## src/rtl/a_format_pkg.sv

```systemverilog
// Shared definitions for the A-form decoder: unit codes, operand access
// encodings, opcode/XO constants and the per-instruction decode record.
package a_format_pkg;

    localparam logic [2:0] FU_FX = 3'd0;
    localparam logic [2:0] FU_FP = 3'd1;
    localparam logic [2:0] FU_LS = 3'd2;
    localparam logic [2:0] FU_CR = 3'd3;
    localparam logic [2:0] FU_BR = 3'd4;

    // Operand access: bit 0 = read, bit 1 = write.
    localparam logic [1:0] RW_NONE  = 2'b00;
    localparam logic [1:0] RW_READ  = 2'b01;
    localparam logic [1:0] RW_WRITE = 2'b10;

    localparam logic [5:0] OP_X31  = 6'd31;
    localparam logic [5:0] OP_FP59 = 6'd59;
    localparam logic [5:0] OP_FP63 = 6'd63;

    localparam logic [4:0] XO_ISEL    = 5'd15;
    localparam logic [4:0] XO_FDIV    = 5'd18;
    localparam logic [4:0] XO_FSUB    = 5'd20;
    localparam logic [4:0] XO_FADD    = 5'd21;
    localparam logic [4:0] XO_FSQRT   = 5'd22;
    localparam logic [4:0] XO_FSEL    = 5'd23;
    localparam logic [4:0] XO_FRE     = 5'd24;
    localparam logic [4:0] XO_FMUL    = 5'd25;
    localparam logic [4:0] XO_FRSQRTE = 5'd26;
    localparam logic [4:0] XO_FMSUB   = 5'd28;
    localparam logic [4:0] XO_FMADD   = 5'd29;
    localparam logic [4:0] XO_FNMSUB  = 5'd30;
    localparam logic [4:0] XO_FNMADD  = 5'd31;

    localparam int CR1 = 1;

    typedef struct packed {
        logic [1:0] rw;
        logic       is_reg;
    } operand_t;

    // ops[0] is operand 1 (the target), ops[3] is operand 4.
    typedef struct packed {
        logic [2:0]     fu;
        operand_t [3:0] ops;
        logic           illegal;
    } decode_t;

endpackage

```

## src/rtl/a_format_decode_comb.sv

```systemverilog
// Purely combinational A-form field decode: classifies the encoding and
// produces the operand/unit record for the first (or only) micro-op.
module a_format_decode_comb
    import a_format_pkg::*;
(
    input  logic [5:0] primary,
    input  logic [4:0] xo,
    input  logic       rc,
    input  logic [4:0] ra,
    input  logic       split_en,
    output decode_t    rec,
    output logic       is_legal,
    output logic       needs_split
);

    logic xo_fp, a_unused, b_unused, c_unused, is_fp, is_isel;

    always_comb begin
        xo_fp    = 1'b1;
        a_unused = 1'b0;
        b_unused = 1'b0;
        c_unused = 1'b0;
        case (xo)
            XO_FDIV, XO_FSUB, XO_FADD:      c_unused = 1'b1;
            XO_FSQRT, XO_FRE, XO_FRSQRTE: begin
                a_unused = 1'b1;
                c_unused = 1'b1;
            end
            XO_FMUL:                        b_unused = 1'b1;
            // fsel exists only in the double-precision opcode space
            XO_FSEL:                        xo_fp = (primary == OP_FP63);
            XO_FMSUB, XO_FMADD, XO_FNMSUB, XO_FNMADD: xo_fp = 1'b1;
            default:                        xo_fp = 1'b0;
        endcase

        is_fp   = xo_fp && ((primary == OP_FP63) || (primary == OP_FP59));
        is_isel = (primary == OP_X31) && (xo == XO_ISEL) && !rc;

        rec = '0;
        if (is_fp) begin
            rec.fu     = FU_FP;
            rec.ops[0] = '{RW_WRITE, 1'b1};
            rec.ops[1] = '{RW_READ, !a_unused};
            rec.ops[2] = '{RW_READ, !b_unused};
            rec.ops[3] = '{RW_READ, !c_unused};
        end else if (is_isel) begin
            rec.fu     = FU_FX;
            rec.ops[0] = '{RW_WRITE, 1'b1};
            // RA=0 selects the literal zero, not GPR0
            rec.ops[1] = '{RW_READ, ra != 5'd0};
            rec.ops[2] = '{RW_READ, 1'b1};
            rec.ops[3] = '{RW_NONE, 1'b0};
        end else begin
            rec.illegal = 1'b1;
        end

        is_legal    = is_fp | is_isel;
        needs_split = split_en & is_fp & rc;
    end

endmodule

```

## src/rtl/a_format_decode_queue.sv

```systemverilog
// A-form decoder with a DEPTH-entry output FIFO: one instruction in per cycle,
// up to two micro-ops written per cycle when Rc=1 FP forms are split.
module a_format_decode_queue
    import a_format_pkg::*;
#(
    parameter int ADDR_W         = 64,
    parameter int INST_W         = 32,
    parameter int PID_W          = 20,
    parameter int TID_W          = 16,
    parameter int MAJ_ID_W       = 64,
    parameter int MIN_ID_W       = 7,
    parameter int OPCODE_W       = 12,
    parameter int REG_W          = 5,
    parameter int FU_W           = 3,
    parameter int DEPTH          = 4,
    parameter int SPLIT_RC       = 1,
    parameter int REPORT_ILLEGAL = 0
) (
    input  logic                     clock_i,
    input  logic                     reset_i,
    input  logic                     flush_i,
    input  logic                     valid_i,
    output logic                     ready_o,
    input  logic [INST_W-1:0]        instruction_i,
    input  logic [ADDR_W-1:0]        instructionAddress_i,
    input  logic                     is64Bit_i,
    input  logic [PID_W-1:0]         instructionPid_i,
    input  logic [TID_W-1:0]         instructionTid_i,
    input  logic [MAJ_ID_W-1:0]      instructionMajId_i,
    output logic                     valid_o,
    input  logic                     ready_i,
    output logic [OPCODE_W-1:0]      opcode_o,
    output logic                     illegal_o,
    output logic [ADDR_W-1:0]        instructionAddress_o,
    output logic                     is64Bit_o,
    output logic [PID_W-1:0]         instPid_o,
    output logic [TID_W-1:0]         instTid_o,
    output logic [MAJ_ID_W-1:0]      instMajId_o,
    output logic [MIN_ID_W-1:0]      instMinId_o,
    output logic [FU_W-1:0]          functionalUnitType_o,
    output logic [1:0]               op1rw_o,
    output logic [1:0]               op2rw_o,
    output logic [1:0]               op3rw_o,
    output logic [1:0]               op4rw_o,
    output logic                     op1IsReg_o,
    output logic                     op2IsReg_o,
    output logic                     op3IsReg_o,
    output logic                     op4IsReg_o,
    output logic [4*REG_W-1:0]       instructionBody_o,
    output logic [$clog2(DEPTH):0]   count_o
);

    localparam int AW     = $clog2(DEPTH);
    localparam int CNT_W  = AW + 1;
    localparam int BODY_W = 4 * REG_W;

    decode_t             dec, dec_split;
    logic                is_legal, needs_split;
    logic [BODY_W-1:0]   body, body_split;
    logic [OPCODE_W-1:0] opcode;
    logic                accept, push1, push2, pop;
    logic [CNT_W-1:0]    count, n_push;
    logic [AW-1:0]       wr_ptr, rd_ptr, wr_ptr_nxt;

    logic [ADDR_W-1:0]   addr_q [DEPTH];
    logic                is64_q [DEPTH];
    logic [PID_W-1:0]    pid_q  [DEPTH];
    logic [TID_W-1:0]    tid_q  [DEPTH];
    logic [MAJ_ID_W-1:0] maj_q  [DEPTH];
    logic [MIN_ID_W-1:0] min_q  [DEPTH];
    decode_t             dec_q  [DEPTH];
    logic [BODY_W-1:0]   body_q [DEPTH];
    logic [OPCODE_W-1:0] opc_q  [DEPTH];

    a_format_decode_comb u_decode (
        .primary    (instruction_i[31:26]),
        .xo         (instruction_i[5:1]),
        .rc         (instruction_i[0]),
        .ra         (instruction_i[20:16]),
        .split_en   (SPLIT_RC != 0),
        .rec        (dec),
        .is_legal   (is_legal),
        .needs_split(needs_split)
    );

    assign body   = instruction_i[6 +: BODY_W];
    assign opcode = OPCODE_W'({instruction_i[31:26], instruction_i[5:0]});

    // Second micro-op of a split: CR1 target, no other operands.
    always_comb begin
        dec_split        = '0;
        dec_split.fu     = FU_CR;
        dec_split.ops[0] = '{RW_WRITE, 1'b1};
        body_split       = body;
        body_split[BODY_W-1 -: REG_W] = REG_W'(CR1);
    end

    // Two free slots are always reserved so a split never overflows.
    assign ready_o    = (count <= CNT_W'(DEPTH - 2));
    assign valid_o    = (count != '0);
    assign accept     = valid_i & ready_o;
    assign push1      = accept & (is_legal | (REPORT_ILLEGAL != 0));
    assign push2      = accept & needs_split;
    assign pop        = valid_o & ready_i;
    assign n_push     = CNT_W'(push1) + CNT_W'(push2);
    assign wr_ptr_nxt = wr_ptr + AW'(1);

    always_ff @(posedge clock_i or negedge reset_i) begin
        if (!reset_i) begin
            wr_ptr <= '0;
            rd_ptr <= '0;
            count  <= '0;
            for (int i = 0; i < DEPTH; i++) begin
                addr_q[i] <= '0;
                is64_q[i] <= 1'b0;
                pid_q[i]  <= '0;
                tid_q[i]  <= '0;
                maj_q[i]  <= '0;
                min_q[i]  <= '0;
                dec_q[i]  <= '0;
                body_q[i] <= '0;
                opc_q[i]  <= '0;
            end
        end else if (flush_i) begin
            wr_ptr <= '0;
            rd_ptr <= '0;
            count  <= '0;
        end else begin
            if (push1) begin
                addr_q[wr_ptr] <= instructionAddress_i;
                is64_q[wr_ptr] <= is64Bit_i;
                pid_q[wr_ptr]  <= instructionPid_i;
                tid_q[wr_ptr]  <= instructionTid_i;
                maj_q[wr_ptr]  <= instructionMajId_i;
                min_q[wr_ptr]  <= '0;
                dec_q[wr_ptr]  <= dec;
                body_q[wr_ptr] <= body;
                opc_q[wr_ptr]  <= opcode;
            end
            if (push2) begin
                addr_q[wr_ptr_nxt] <= instructionAddress_i;
                is64_q[wr_ptr_nxt] <= is64Bit_i;
                pid_q[wr_ptr_nxt]  <= instructionPid_i;
                tid_q[wr_ptr_nxt]  <= instructionTid_i;
                maj_q[wr_ptr_nxt]  <= instructionMajId_i;
                min_q[wr_ptr_nxt]  <= MIN_ID_W'(1);
                dec_q[wr_ptr_nxt]  <= dec_split;
                body_q[wr_ptr_nxt] <= body_split;
                opc_q[wr_ptr_nxt]  <= opcode;
            end
            wr_ptr <= wr_ptr + AW'(n_push);
            rd_ptr <= rd_ptr + AW'(pop);
            count  <= count + n_push - CNT_W'(pop);
        end
    end

    assign count_o              = count;
    assign opcode_o             = opc_q[rd_ptr];
    assign illegal_o            = dec_q[rd_ptr].illegal;
    assign instructionAddress_o = addr_q[rd_ptr];
    assign is64Bit_o            = is64_q[rd_ptr];
    assign instPid_o            = pid_q[rd_ptr];
    assign instTid_o            = tid_q[rd_ptr];
    assign instMajId_o          = maj_q[rd_ptr];
    assign instMinId_o          = min_q[rd_ptr];
    assign functionalUnitType_o = FU_W'(dec_q[rd_ptr].fu);
    assign op1rw_o              = dec_q[rd_ptr].ops[0].rw;
    assign op2rw_o              = dec_q[rd_ptr].ops[1].rw;
    assign op3rw_o              = dec_q[rd_ptr].ops[2].rw;
    assign op4rw_o              = dec_q[rd_ptr].ops[3].rw;
    assign op1IsReg_o           = dec_q[rd_ptr].ops[0].is_reg;
    assign op2IsReg_o           = dec_q[rd_ptr].ops[1].is_reg;
    assign op3IsReg_o           = dec_q[rd_ptr].ops[2].is_reg;
    assign op4IsReg_o           = dec_q[rd_ptr].ops[3].is_reg;
    assign instructionBody_o    = body_q[rd_ptr];

endmodule

```

## config.mk

```make
export PLATFORM = asap7
export DESIGN_NAME = a_format_decode_queue
export DESIGN_NICKNAME = d
export VERILOG_FILES = /design/src/rtl/a_format_pkg.sv /design/src/rtl/a_format_decode_comb.sv /design/src/rtl/a_format_decode_queue.sv
export SDC_FILE = /design/constraint.sdc
export NUM_CORES = 1
export LEC_CHECK = 0
export ABC_CLOCK_PERIOD_IN_PS = 400
export BUFFER_PORTS_ARGS = -buffer_cell BUFx2_ASAP7_75t_R
export CAP_MARGIN = 20
export CORE_ASPECT_RATIO = 0.8
export CORE_UTILIZATION = 55
export CORNER = BC
export CTS_CLUSTER_DIAMETER = 50
export DETAILED_ROUTE_END_ITERATION = 16
export PLACE_DENSITY = 0.74
export REMOVE_ABC_BUFFERS = 1
export SLEW_MARGIN = 20
export SYNTH_ARGS = -nofsm -noshare
export SYNTH_HDL_FRONTEND = slang
export SYNTH_SLANG_ARGS = --single-unit
```

## constraint.sdc

```tcl
# times in ps, capacitances in fF
create_clock -name clock_i -period 400 [get_ports clock_i]
set_input_delay 40 -clock clock_i [delete_from_list [all_inputs] [get_ports clock_i]]
set_output_delay 40 -clock clock_i [all_outputs]
set_load 1 [all_outputs]
```

## asap7_excerpts/config.mk

```make
# From asap7/config.mk (excerpt)
# The design's config.mk overrides what is set with ?=.
export DONT_USE_CELLS          = *x1p*_ASAP7* *xp*_ASAP7*
export DONT_USE_CELLS          += SDF* ICG*
export MIN_ROUTING_LAYER       ?= M2
export MIN_CLK_ROUTING_LAYER   ?= M4
export MAX_ROUTING_LAYER       ?= M7
```

## asap7_excerpts/tech.lef

```lef
# From asap7/lef/asap7_tech_1x_201209.lef (excerpt)
LAYER M2
  TYPE ROUTING ;
  DIRECTION HORIZONTAL ;
  WIDTH 0.018 ;
  PITCH 0.045 0.036 ;
END M2
LAYER M3
  TYPE ROUTING ;
  DIRECTION VERTICAL ;
  PITCH 0.036 ;
  WIDTH 0.018 ;
END M3
LAYER M4
  TYPE ROUTING ;
  DIRECTION HORIZONTAL ;
  PITCH 0.048 ;
  WIDTH 0.024 ;
END M4
LAYER M5
  TYPE ROUTING ;
  DIRECTION VERTICAL ;
  PITCH 0.048 ;
  WIDTH 0.024 ;
END M5
LAYER M6
  TYPE ROUTING ;
  DIRECTION HORIZONTAL ;
  PITCH 0.064 ;
  WIDTH 0.032 ;
END M6
LAYER M7
  TYPE ROUTING ;
  DIRECTION VERTICAL ;
  PITCH 0.064 ;
  WIDTH 0.032 ;
  TYPE ROUTING ;
  DIRECTION VERTICAL ;
END M7
# From asap7/lef/asap7sc7p5t_28_R_1x_220121a.lef (excerpt)
SITE asap7sc7p5t
  CLASS CORE ;
  SIZE 0.054 BY 0.270 ;
END asap7sc7p5t
```

## asap7_excerpts/setRC.tcl

```tcl
# From asap7/setRC.tcl (excerpt)
# Resistance in kohm and capacitance in fF, per um of wire. Final timing uses extracted values instead.
set_layer_rc -layer M2 -resistance 4.62311E-02 -capacitance 1.84542E-01
set_layer_rc -layer M3 -resistance 3.63251E-02 -capacitance 1.53955E-01
set_layer_rc -layer M4 -resistance 2.03083E-02 -capacitance 1.89434E-01
set_layer_rc -layer M5 -resistance 1.93005E-02 -capacitance 1.71593E-01
set_layer_rc -layer M6 -resistance 1.18619E-02 -capacitance 1.76146E-01
set_layer_rc -layer M7 -resistance 1.25311E-02 -capacitance 1.47030E-01
set_wire_rc -signal -resistance 3.23151E-02 -capacitance 1.73323E-01
set_wire_rc -clock -resistance 5.13971E-02 -capacitance 1.44549E-01
```

## asap7_excerpts/cells.lib

```liberty
/* Excerpt of the cell library that the flow read, with its values unchanged. Cells: for some kinds
   of gate, the type with the most total area after synthesis (run 1). Some cells of the worst setup
   path after layout (run 1) are included. Delay tables are given for some arcs of that path. Where
   several tables fit an arc's edges, the slowest sets its delay; tables that set no delay on this
   path are left out. Further tables are examples, with their first few index points only. All files
   have the units and conditions of the first. Other cells, attributes and tables are omitted. */
/* asap7/lib/NLDM/asap7sc7p5t_AO_RVT_FF_nldm_211120.lib.gz */
library (asap7sc7p5t_AO_RVT_FF_nldm_211120) {
  delay_model : table_lookup;
  capacitive_load_unit (1,ff);
  leakage_power_unit : "1pW";
  time_unit : "1ps";
  voltage_unit : "1V";
  input_threshold_pct_fall : 50;
  input_threshold_pct_rise : 50;
  nom_temperature : 0;
  nom_voltage : 0.77;
  output_threshold_pct_fall : 50;
  output_threshold_pct_rise : 50;
  slew_lower_threshold_pct_fall : 10;
  slew_lower_threshold_pct_rise : 10;
  slew_upper_threshold_pct_fall : 90;
  slew_upper_threshold_pct_rise : 90;
  operating_conditions (PVT_0P77V_0C) {
    process : 1;
    temperature : 0;
    voltage : 0.77;
  }
  lu_table_template (delay_template_7x7_x1) {
    variable_1 : input_net_transition;
    variable_2 : total_output_net_capacitance;
  }
  cell (AO21x1_ASAP7_75t_R) {
    area : 0.08748;
    pin (Y) {
      direction : output;
      function : "(A1 * A2) + (B)";
      timing () {
        related_pin : "B";
        timing_sense : positive_unate;
        timing_type : combinational;
        when : "(!A1 * A2)";
        cell_fall (delay_template_7x7_x1) {
          index_1 ("5, 10, 20, 40, 80, 160, 320");
          index_2 ("0.72, 1.44, 2.88, 5.76, 11.52, 23.04, 46.08");
          values ( \
            "14.9859, 17.1689, 20.9613, 27.8794, 41.2786, 67.9014, 121.083", \
            "16.1007, 18.2854, 22.0666, 28.9953, 42.4014, 69.0261, 122.209", \
            "18.1893, 20.3957, 24.1997, 31.1317, 44.5267, 71.1549, 124.335", \
            "21.4145, 23.7052, 27.5874, 34.5734, 48.0512, 74.688, 127.859", \
            "26.231, 28.6314, 32.6428, 39.769, 53.2913, 80.0352, 133.199", \
            "33.7709, 36.3984, 40.5847, 47.8101, 61.3779, 88.0961, 141.433", \
            "45.2899, 48.1824, 52.787, 60.49, 74.245, 101.124, 154.347" \
          );
        }
      }
    }
    pin (A1) {
      direction : input;
      capacitance : 0.620008;
      rise_capacitance : 0.620008;
      fall_capacitance : 0.611597;
    }
    pin (A2) {
      direction : input;
      capacitance : 0.634173;
      rise_capacitance : 0.634173;
      fall_capacitance : 0.634001;
    }
    pin (B) {
      direction : input;
      capacitance : 0.634463;
      rise_capacitance : 0.626818;
      fall_capacitance : 0.634463;
    }
  }
}
/* asap7/lib/NLDM/asap7sc7p5t_OA_RVT_FF_nldm_211120.lib.gz */
library (asap7sc7p5t_OA_RVT_FF_nldm_211120) {
  cell (OA21x2_ASAP7_75t_R) {
    area : 0.10206;
    leakage_power () {
      value : 118.393;
    }
    pin (Y) {
      direction : output;
      function : "(A1 * B) + (A2 * B)";
    }
    pin (A1) {
      direction : input;
      capacitance : 0.618357;
      rise_capacitance : 0.61012;
      fall_capacitance : 0.618357;
    }
    pin (A2) {
      direction : input;
      capacitance : 0.64849;
      rise_capacitance : 0.64849;
      fall_capacitance : 0.648421;
    }
    pin (B) {
      direction : input;
      capacitance : 0.636321;
      rise_capacitance : 0.636321;
      fall_capacitance : 0.629252;
    }
  }
}
/* asap7/lib/NLDM/asap7sc7p5t_SIMPLE_RVT_FF_nldm_211120.lib.gz */
library (asap7sc7p5t_SIMPLE_RVT_FF_nldm_250407) {
  cell (NAND2x1_ASAP7_75t_R) {
    area : 0.08748;
    cell_leakage_power : 73.0228;
    leakage_power () {
      value : 73.0228;
    }
    pin (Y) {
      direction : output;
      function : "(!A) + (!B)";
    }
    pin (A) {
      direction : input;
      capacitance : 1.07898;
      rise_capacitance : 1.07898;
      fall_capacitance : 1.04531;
    }
    pin (B) {
      direction : input;
      capacitance : 1.08055;
      rise_capacitance : 1.07894;
      fall_capacitance : 1.08055;
    }
  }
}
/* asap7/lib/NLDM/asap7sc7p5t_SEQ_RVT_FF_nldm_220123.lib */
library (asap7sc7p5t_SEQ_RVT_FF_nldm_220123) {
  lu_table_template (delay_template_7x7) {
    variable_1 : input_net_transition;
    variable_2 : total_output_net_capacitance;
  }
  power_lut_template (passive_power_template_7x1) {
    variable_1 : input_transition_time;
  }
  cell (DFFASRHQNx1_ASAP7_75t_R) {
    area : 0.37908;
    leakage_power () {
      value : 190.671;
    }
    pin (QN) {
      direction : output;
      function : "IQN";
      timing () {
        related_pin : "CLK";
        timing_sense : non_unate;
        timing_type : rising_edge;
        cell_fall (delay_template_7x7) {
          index_1 ("5, 10, 20, 40, 80, 160, 320");
          index_2 ("0.72, 1.44, 2.88, 5.76, 11.52, 23.04, 46.08");
          values ( \
            "36.5224, 40.4407, 46.7566, 56.3899, 71.9257, 99.6584, 153.253", \
            "38.0546, 41.9779, 48.2945, 57.9249, 73.4601, 101.169, 154.744", \
            "40.8568, 44.7739, 51.0991, 60.73, 76.2625, 103.966, 157.508", \
            "45.0069, 48.9207, 55.2367, 64.8754, 80.4174, 108.155, 161.747", \
            "50.5199, 54.4289, 60.7485, 70.3828, 85.9414, 113.695, 167.257", \
            "57.7569, 61.6462, 67.9493, 77.5765, 93.1119, 120.851, 174.49", \
            "66.8251, 70.6945, 76.9778, 86.5942, 102.135, 129.85, 183.41" \
          );
        }
      }
    }
    pin (CLK) {
      direction : input;
      capacitance : 0.503152;
      rise_capacitance : 0.503152;
      fall_capacitance : 0.502958;
      internal_power () {
        when : "(!D * !RESETN * !SETN * !QN)";
        rise_power (passive_power_template_7x1) {
          index_1 ("5, 10");
          values ( \
            "0.3345, 0.32966" \
          );
        }
      }
    }
    pin (D) {
      direction : input;
      capacitance : 0.623429;
      rise_capacitance : 0.623429;
      fall_capacitance : 0.620511;
    }
    pin (RESETN) {
      direction : input;
      capacitance : 0.802909;
      rise_capacitance : 0.802909;
      fall_capacitance : 0.800303;
    }
    pin (SETN) {
      direction : input;
      capacitance : 1.16446;
      rise_capacitance : 1.16211;
      fall_capacitance : 1.16446;
    }
    ff (IQN,IQNN) {
      clear : "!SETN";
      clocked_on : "CLK";
      next_state : "!D";
      preset : "!RESETN";
    }
  }
}
```

# Word level (Yosys, flattened, before mapping)
# Index checks and enable logic that the tools add are counted.
[classes]
reduce_logical = 15
add_sub_neg = 6
mux = 104
eq_ne = 16
n_lt_le_gt_ge = 6
n_bitwise = 17
[op_table]
columns = ["operator", "n"]
rows = [
  ["256-bit 2-to-1 mux", 6],
  ["256-bit bitwise mux", 4],
  ["64-bit 2-to-1 mux", 12],
  ["80-bit 2-to-1 mux", 6],
  ["80-bit bitwise mux", 4],
  ["64-bit binary-select mux with 2-bit select", 2],
  ["64-bit demux with 2-bit select", 2],
  ["64-bit bitwise mux", 3],
  ["48-bit 2-to-1 mux", 3],
  ["20-bit 2-to-1 mux", 6],
  ["48-bit bitwise mux", 2],
  ["16-bit 2-to-1 mux", 6],
  ["28-bit 2-to-1 mux", 3],
  ["20-bit binary-select mux with 2-bit select", 2],
  ["20-bit demux with 2-bit select", 2],
  ["16-bit binary-select mux with 2-bit select", 2],
  ["16-bit demux with 2-bit select", 2],
  ["5-bit equality test (second input constant)", 12],
  ["48-bit AND", 1],
  ["12-bit demux with 2-bit select", 2],
  ["12-bit 2-to-1 mux", 4],
  ["48-bit NOT", 1],
  ["28-bit AND", 1],
  ["7-bit demux with 2-bit select", 2],
  ["other kinds (41)", 74],
]
[word_totals]
reg_bits = 887
input_bits = 202
out_inout_bits = 225

# Logic depth before layout (Yosys ltp)
# Gate-level depths: netlist (run 1).
[logic_depth]
depth_word = 11
depth_mapped = 13
depth_no_buf = 10

# Cells and area by module
# Synthesis (run 1) repeated with hierarchy kept, for this count alone.
[unflattened]
hier_cells = 4941
area_unflattened_um2 = 692.827
[modules_own_cells]
columns = ["module", "area_each_um2", "instances", "cells_per_inst"]
rows = [
  ["a_format_decode_queue", 688.978, 1, 4897],
  ["a_format_decode_comb", 3.849, 1, 44],
]

# Worst setup path after synthesis (run 1)
# Ideal clock, no wire load.
[synth_path]
path_kind = "input-to-reg"
from = "input port instruction_i[5]"
to = "register count[2], in the netlist count_o[2]"
path_stages = 12
n_path_buf = 3
setup_time_ps = 14.7
t_arrival_ps = 280.5
path_slack_ps = 104.9
path_cell_list = "BUFx3 > OA211x2 > BUFx2 > AO21x1 > BUFx2 > AOI22x1 > AND2x2 > OAI21x1 > FAx1 > XOR2x2 > AND3x1 > OA21x2"
[synth_via]
elab_chain_len = 10
elab_cells_between_ends = 26
classes_between = "add/sub: 3; eq/ne: 13; mux: 2; bitwise: 4; reduce/logical: 4"
[synth_rtl]
columns = ["element", "line_no", "rtl"]
rows = [
  ["from (decl)", "a_format_decode_queue.sv:24", "input logic [INST_W-1:0] instruction_i,"],
  ["5-bit equality test", "a_format_decode_comb.sv:23", "case (xo)"],
  ["11-bit OR reduction (no source line)", "-", ""],
  ["1-bit one-hot mux with 2 select lines", "a_format_decode_comb.sv:23", ""],
  ["1-bit logical AND", "a_format_decode_comb.sv:36", "is_fp = xo_fp && ((primary == OP_FP63) || (primary == OP_FP59));"],
  ["1-bit OR / 1-bit AND (equally long branches)", "a_format_decode_comb.sv:57, a_format_decode_comb.sv:58", ""],
  ["1-bit AND (on tied branches)", "a_format_decode_queue.sv:102, a_format_decode_queue.sv:103", ""],
  ["1-bit by 1-bit adder with 2-bit output *", "a_format_decode_queue.sv:105", "assign n_push = CNT_W'(push1) + CNT_W'(push2);"],
  ["3-bit by 2-bit adder with 3-bit output *", "a_format_decode_queue.sv:153", "count <= count + n_push - CNT_W'(pop);"],
  ["3-bit by 1-bit subtractor with 3-bit output *", "a_format_decode_queue.sv:153", ""],
  ["3-bit 2-to-1 mux *", "a_format_decode_queue.sv:124", "end else if (flush_i) begin"],
  ["to (signal assigned)", "a_format_decode_queue.sv:153", ""],
  ["to (decl)", "a_format_decode_queue.sv:62", "logic [CNT_W-1:0] count, n_push;"],
]
# Every way passes the cells marked *; elsewhere a longest branch is shown, timed or not.
# A chain may end at the register's enable or synchronous reset.

# Final worst setup path (run 1)
[layout_path]
from = "register rd_ptr[0]"
to = "output port instMajId_o[48]"
[layout_via]
elab_chain_len = 4
[layout_rtl]
columns = ["element", "line_no", "rtl"]
rows = [
  ["from (decl)", "a_format_decode_queue.sv:63", "logic [AW-1:0] wr_ptr, rd_ptr, wr_ptr_nxt;"],
  ["from (signal assigned)", "a_format_decode_queue.sv:152", "rd_ptr <= rd_ptr + AW'(pop);"],
  ["2-bit NOT with 3-bit output (not written as such)", "a_format_decode_queue.sv:164", "assign instMajId_o = maj_q[rd_ptr];"],
  ["64-bit binary-select mux with 2-bit select", "a_format_decode_queue.sv:164", ""],
  ["64-bit 2-to-1 mux (not written as such) (2 in a row)", "a_format_decode_queue.sv:164", ""],
  ["to (decl)", "a_format_decode_queue.sv:38", "output logic [MAJ_ID_W-1:0] instMajId_o,"],
]
# Every way passes these cells. The select of a mux whose other input is x is not followed.

# The excerpt's cells in the synthesized netlist (run 1)
[synth_cell_usage]
columns = ["cell", "n", "area_um2"]
rows = [
  ["DFFASRHQNx1", 886, 335.865],
  ["NAND2x1", 1002, 87.655],
  ["OA21x2", 749, 76.443],
  ["AO21x1", 259, 22.657],
  ["types not in the excerpt (30)", 1458, 131.789],
  ["total", 4354, 654.409],
]

# Cell delays on the worst setup path of the routed design (run 1)
# With extracted wires. A load is pins plus wire; the timer also models wire resistance, so a delay can differ from the table's value at that load.
[layout_path_start]
path_kind = "reg-to-output"
launch_clock_arrival_ps = 74.3
[layout_path_arcs]
columns = ["cell", "pins", "edge_in_out", "input_wire_delay_ps", "input_slew_ps", "fanout", "output_load_fF", "arc_delay_ps"]
rows = [
  ["DFFASRHQNx1", "CLK to QN", "rise to fall", 0.0, 14.3, 1, 1.46, 43.2],
  ["BUFx6f", "A to Y", "fall to fall", 0.1, 19.2, 4, 6.70, 18.0],
  ["BUFx6f", "A to Y", "fall to fall", 1.0, 10.2, 101, 93.95, 25.5],
  ["OA211x2", "A2 to Y", "fall to fall", 85.3, 270.4, 1, 0.67, 63.4],
  ["AO21x1", "B to Y", "fall to fall", 0.0, 15.1, 1, 1.23, 18.7],
  ["BUFx2", "A to Y", "fall to fall", 0.2, 11.5, 1, 1.20, 15.1],
]
[layout_capture]
t_arrival_ps = 345.0
t_required_ps = 360.0
path_slack_ps = 15.0

==> metrics, run 1 <==
PortBufs between 400 and 500; Max Slew Vio Count 0; static leakage power between 0.5 and 0.6 µW; Synth top area share 51.3%; Die Area between 0.001 and 0.0015 mm²; synthesis warning total 1; CTS root buffer BUFx8; delay of the slowest critical-path stage roughly 63 ps; total congestion overflow 0; register area share after synthesis about half; post-synth design cell area 654 µm²; Worst EP arrival around 350 ps; period utilization between 90% and 100%; RSZ-0062 raised after global routing no; RR Endpoint pid_q[47]; DRC viols 0; Die Width roughly 40 µm; Worst Max-Slew Pin Slew 277 ps; Worst Slack Setup Final 15.0 ps; clk_skew around 9.7 ps; hold endpoint addr_q[66]; gp weighted congestion just under 0.6; first-pass GRT wire length 23,700 µm; clock edge transition at the registers on the reported setup and hold paths approximately 16 ps; htree depth 2; critical path class flip-flop to output port; clk sinks about 890; TritonCTS clock tree done; design area 788 µm²; slew margin rel. between 10 and 15%; Critical Path Source Type flip-flop; drt total wl approximately 15,000 µm; Worst path most repeated cell BUFx6f; Yosys cell types 34; Initial DRC Count 1,212; Buf+Inv Stages, Crit Path 3; max-cap violations 0; share of cells above drive strength 1 roughly two fifths; cts repair resizes 0; maximum VDD drop 4.79 mV; WP data required 360 ps; Min-Delay Path Depth 4; ranking of synthesized cells by area DFFASRHQNx1 (51%), NAND2x1 (13%), OA21x2 (12%); largest net degree at the start of global routing slightly above 100; Post-Place Setup Slack between 60 and 70 ps; CP max-delay cell OA211x2; biggest area consumer among synthesized cells DFFASRHQNx1; CTS Buf Count 44; status complete, no violations; Top Ports 427; DR pass1 iterations 4; antenna-violating nets left 0; HP Start instructionAddress_i[2]; Power Density around 12,000 mW/mm²; final hold viol count 0; crit path time final between 300 and 400 ps; Initial Utilization about 56%; Max FO, Critical Path 101; FF+latch count, synth a little under 900; vias 48.0k; fmax 2600 MHz; Cells after Synth 4,354; Skew-Pair Late Insertion Delay approximately 80 ps; worst r2r path cells 8; Die H around 33 µm; final setup vio count 0; Post-DP Area between 700 and 800 µm²; Total GRT Usage 13.5%; DP HPWL between 9000 and 10,000 µm; Antenna diodes 0; Worst path top cell family by delay compound AO/OA/AOI/OAI gates; critical-path cell list BUFx6f, BUFx6f, OA211x2, AO21x1, BUFx2; syn_area_per_cell 0.150 µm²; Hold WC Path Type primary input to flip-flop; setup TNS 0 ps; reg-to-reg startpoint count_o[1]; total core area 0.00117 mm²; post-DR vias/cell between 7 and 8; CTS max path bufs 3; setup slack, reg-to-reg between 40 and 50 ps; row count approximately 110; area grow syn2layout 20.4%; vias in the first global route around 43k; Crit. End Element output port; WL/cell 2.34 µm; number of nets in the finished design 6,400
worst min-delay path, cell delays in order:
cell	delay, ps
BUFx2	12
BUFx2	13
BUFx2	15
OA21x2	17
placed cells by master, fill, tap and decap left out, drive strengths merged, types with 2 or more instances in the layout:
cell type	Yosys	routed
AO22	16	16
OA33	3	3
AND2	43	43
OR4	6	6
OAI22	16	16
TIEHI	1	886
AO21	259	259
NOR2	56	56
AND4	10	10
OA21	749	749
OR3	12	12
AO33	2	2
OAI21	212	212
NAND2	1002	1002
OR2	202	202
BUF	346	1326
INV	264	273
AOI21	8	8
OA211	224	224
AOI22	7	7
AND3	20	20
DFFASRHQN	886	886
XNOR2	3	3
kinds of logic after synthesis:
group / synth area share (%)
compound gates: 24.1
xor+xnor: 0.0980
fa+ha+maj: 0.0312
buf+inv: 6.30
flops: 51.3
other cells: 0.00668
simple gates: 18.2
state kept, by name, indices dropped and copies added (netlist names):
register,count
addr_q,256
maj_q,256
body_q,80
pid_q,80
dec_q,64
tid_q,64
opc_q,47
min_q,28
is64_q,4
count_o,3
rd_ptr,2
wr_ptr,2
what timing repair did:
item,CTS,global route
endpoints found under the setup margin,0,7
hold buffers,684,6
hold endpoints to repair,827,11
setup buffers,0,3
synthesized netlist by cell type (all sizes together):
master / count
OR2: 202
AND4: 10
OAI22: 16
AO21: 259
DFFASRHQN: 886
INV: 264
OA33: 3
AND2: 43
OR5: 1
AND5: 1
XNOR2: 3
AND3: 20
OAI21: 212
NOR2: 56
AO32: 1
FA: 1
XOR2: 1
AO33: 2
OR4: 6
OA21: 749
AOI22: 7
BUF: 346
NAND2: 1002
TIEHI: 1
OA211: 224
AO211: 1
AOI211: 1
AO22: 16
OR3: 12
AOI21: 8
worst max-delay path by stage:
stage,start,end,slack [ps],cells after the start
2_1_floorplan,rd_ptr[0],op2rw_o[0],-4717,3
3_3_place_gp,instruction_i[2],maj_q[157],70,8
3_5_place_dp,instruction_i[2],addr_q[177],69,8
4_1_cts,rd_ptr[0],instructionAddress_o[53],15,5
5_1_grt,rd_ptr[1],instructionAddress_o[46],22,4
6_report,rd_ptr[0],instMajId_o[48],15,5
cell type report:
type | count | area [µm²]
Tie cell | 886 | 38.8
Timing Repair Buffer | 1258 | 98.0
Inverter | 264 | 11.6
Multi-Input combinational cell | 2857 | 277
Clock inverter | 9 | 0.758
Fill cell | 5939 | 387
Sequential cell | 886 | 336
Clock buffer | 68 | 17.3
Tap cell | 283 | 8.25
routing by layer:
layer / routed length [µm] / track usage (%) / vias to the layer above
M7: 0 / 0 / -
M3: 7800 / 28.9 / 3501
M1: - / - / 17100
M4: 1680 / 1.91 / 459
M5: 524 / 2.76 / 0
M6: 0 / 0 / 0
M2: 5210 / 32.8 / 26900
stage by stage:
stage          util [%]  hold WS [ps]  power [µW]  cells
6_report           67.1          6.26        9250   6511
5_1_grt            67.1         0.109        9500   6511
4_1_cts            67.0        0.0186        9250   6502
3_5_place_dp       61.2          36.8        6790   5741
3_3_place_gp       61.2          37.0        6780   5741
2_1_floorplan         -          23.1        5250   4893
report_power, final:
group | leakage (µW) | switching, µW | internal, µW
Clock | 0.0175 | 1160 | 1220
Sequential | 0.114 | 107 | 3010
Combinational | 0.375 | 1900 | 1850
Total | 0.506 | 3160 | 6080
(Power assumes the default switching activity.)
==> run 2, diff against run 1 <==
--- a/config.mk
+++ b/config.mk
@@ -9,11 +9,11 @@
 export BUFFER_PORTS_ARGS = -buffer_cell BUFx2_ASAP7_75t_R
 export CAP_MARGIN = 20
 export CORE_ASPECT_RATIO = 0.8
-export CORE_UTILIZATION = 55
+export CORE_UTILIZATION = 61
 export CORNER = BC
 export CTS_CLUSTER_DIAMETER = 50
 export DETAILED_ROUTE_END_ITERATION = 16
-export PLACE_DENSITY = 0.74
+export PLACE_DENSITY = 0.81
 export REMOVE_ABC_BUFFERS = 1
 export SLEW_MARGIN = 20
 export SYNTH_ARGS = -nofsm -noshare
==> run 2 against run 1 <==
The flow now finishes with violations (max-slew violations, negative setup slack). Sequential share of layout area grew 0.28 points. Sequential power is essentially flat. Hold slack lost 3.0 ps. Largest cell class unchanged.
==> metrics, run 2 (synthesis gave the netlist of run 1 again) <==
row count about 110; DP HPWL between 9000 and 10,000 µm; CTS root buffer BUFx8; slew margin rel. -3.58%; gp weighted congestion approximately 0.57; CTS max path bufs 3; Max Slew Vio Count 17; Crit. End Element output port; clk sinks ~900; Skew-Pair Late Insertion Delay ~80 ps; vias roughly 48k; Post-Route Utilization 73.4%; DRC viols 0; Max FO, Critical Path 120; Worst EP arrival ~400 ps; Layout Cells excl Fill ~6.4k; violated checks max-slew violations, negative setup slack; Post-Place Cells 5,711; Worst Max-Slew Pin Slew approximately 330 ps; first-pass GRT wire length 23,400 µm; maximum VDD drop slightly below 6 mV; delay of the slowest critical-path stage ~70 ps; Initial Utilization 61.4%; critical path class flip-flop to output port; total core area approximately 0.0011 mm²; Hold WC Path Type primary input to flip-flop; Critical Path Source Type flip-flop; final setup vio count 18; fillcell total slightly above 5k; CTS Buf Count 44; static leakage power between 0.4 and 0.5 µW; most frequent cells in the layout BUFx2 (1,082), NAND2x1 (1,002), DFFASRHQNx1 (886), TIEHIx1 (886), OA21x2 (749); Post-Place Setup Slack 69.8 ps; crit path time final 435 ps; commonest non-fill, non-tap cell in the layout BUFx2; fmax around 2300 MHz; status finished with violations; number of nets in the finished design between 6k and 7k; HP Start instructionAddress_i[42]; WL/cell 2.32 µm; drt total wl between 10,000 and 15,000 µm; Top Ports roughly 430; PortBufs approximately 430; Initial DRC Count between 1k and 1.5k; critical-path cell list BUFx3, BUFx24, OA211x2, AO21x1, BUFx2; CP max-delay cell OA211x2; biggest regs addr_q (256), maj_q (256); reg-to-reg startpoint count_o[1]; area grow syn2layout 19.6%; max-cap violations 0; final hold viol count 0; post-DR vias/cell 7.50; Antenna diodes 0; Die Area about 0.0012 mm²; WP data required approximately 360 ps; vias in the first global route between 40k and 50k; clk_skew 10.9 ps; clock edge transition at the registers on the reported setup and hold paths around 22 ps; Power Density between 10,000 and 15,000 mW/mm²; largest net degree at the start of global routing about 120; DR pass1 iterations 4; htree depth 2; Worst Setup SP rd_ptr[0]; Hold WS around 3.2 ps; RSZ-0062 raised after global routing no; antenna-violating nets left 0; Worst Slack Setup Final -35.2 ps; Die Width just under 40 µm; Die H 31.3 µm; TritonCTS clock tree done; total congestion overflow 0; Total GRT Usage roughly 15%; period utilization 109%; share of cells above drive strength 1 around 41%
## run 2: cell count changes in the layout (fill, tap and decap cells not counted), sizes merged
cell	before	now
CKINVDC	0	1
BUF	1326	1264
INV	273	279
## run 2: worst paths after layout
kind | to | slack (ps) | cells after the start
setup / recovery | instructionAddress_o[27] | -35 | 5
hold / removal | addr_q[42] | 3 | 4
setup reg to reg | maj_q[166] | 52 | 9
hold reg to reg | dec_q[35] | 37 | 1
max in group asynchronous | maj_q[34] | 292 | 5
min in group asynchronous | addr_q[137] | 14 | 4
## run 2: metrics by stage
step	power [µW]	TNS (ps)	area, µm²
after CTS	9240	0	782
final	9260	-346	783
after detailed placement	6790	0	717
after global routing	9510	0	783
after floorplan	5250	-1202570	663
after global placement	6770	0	717
## run 2: repair_timing
item                                    in CTS  in global routing
setup buffers                                3                  0
endpoints found under the setup margin      90                  0
endpoints found under the hold margin      821                 14
gates resized for setup                      1                  0
hold buffers                               644                  7
## run 2: per-layer routing
layer	part of all wire (%)	wire [µm]	vias up	track usage (%)
M5	2.8	422	0	2.48
M6	0	0	0	0
M7	0	0	-	0
M4	17	2480	372	3.52
M1	-	-	17000	-
M3	49	7330	4310	29.7
M2	32	4750	26600	37.1
## run 2: worst max-delay path, delay by kind of cell, from the launching register on
kind / cells / cell delay (ps)
DFF: 1 / 53
AOI/OAI and AO/OA: 2 / 91
buffers and inverters: 3 / 70
## run 2: final cells by class
type | instances | area [µm²] | share of cell area (%)
Clock buffer | 63 | 16.8 | 2.14
Clock inverter | 16 | 1.57 | 0.201
Inverter | 264 | 11.6 | 1.48
Multi-Input combinational cell | 2857 | 277 | 35.4
Sequential cell | 886 | 336 | 42.9
Tap cell | 271 | 7.90 | 1.01
Tie cell | 886 | 38.8 | 4.95
Timing Repair Buffer | 1201 | 92.9 | 11.9
## run 2: power breakdown
group	switching, µW	internal, µW
registers	111	3010
logic	1890	1880
clock network	1170	1200
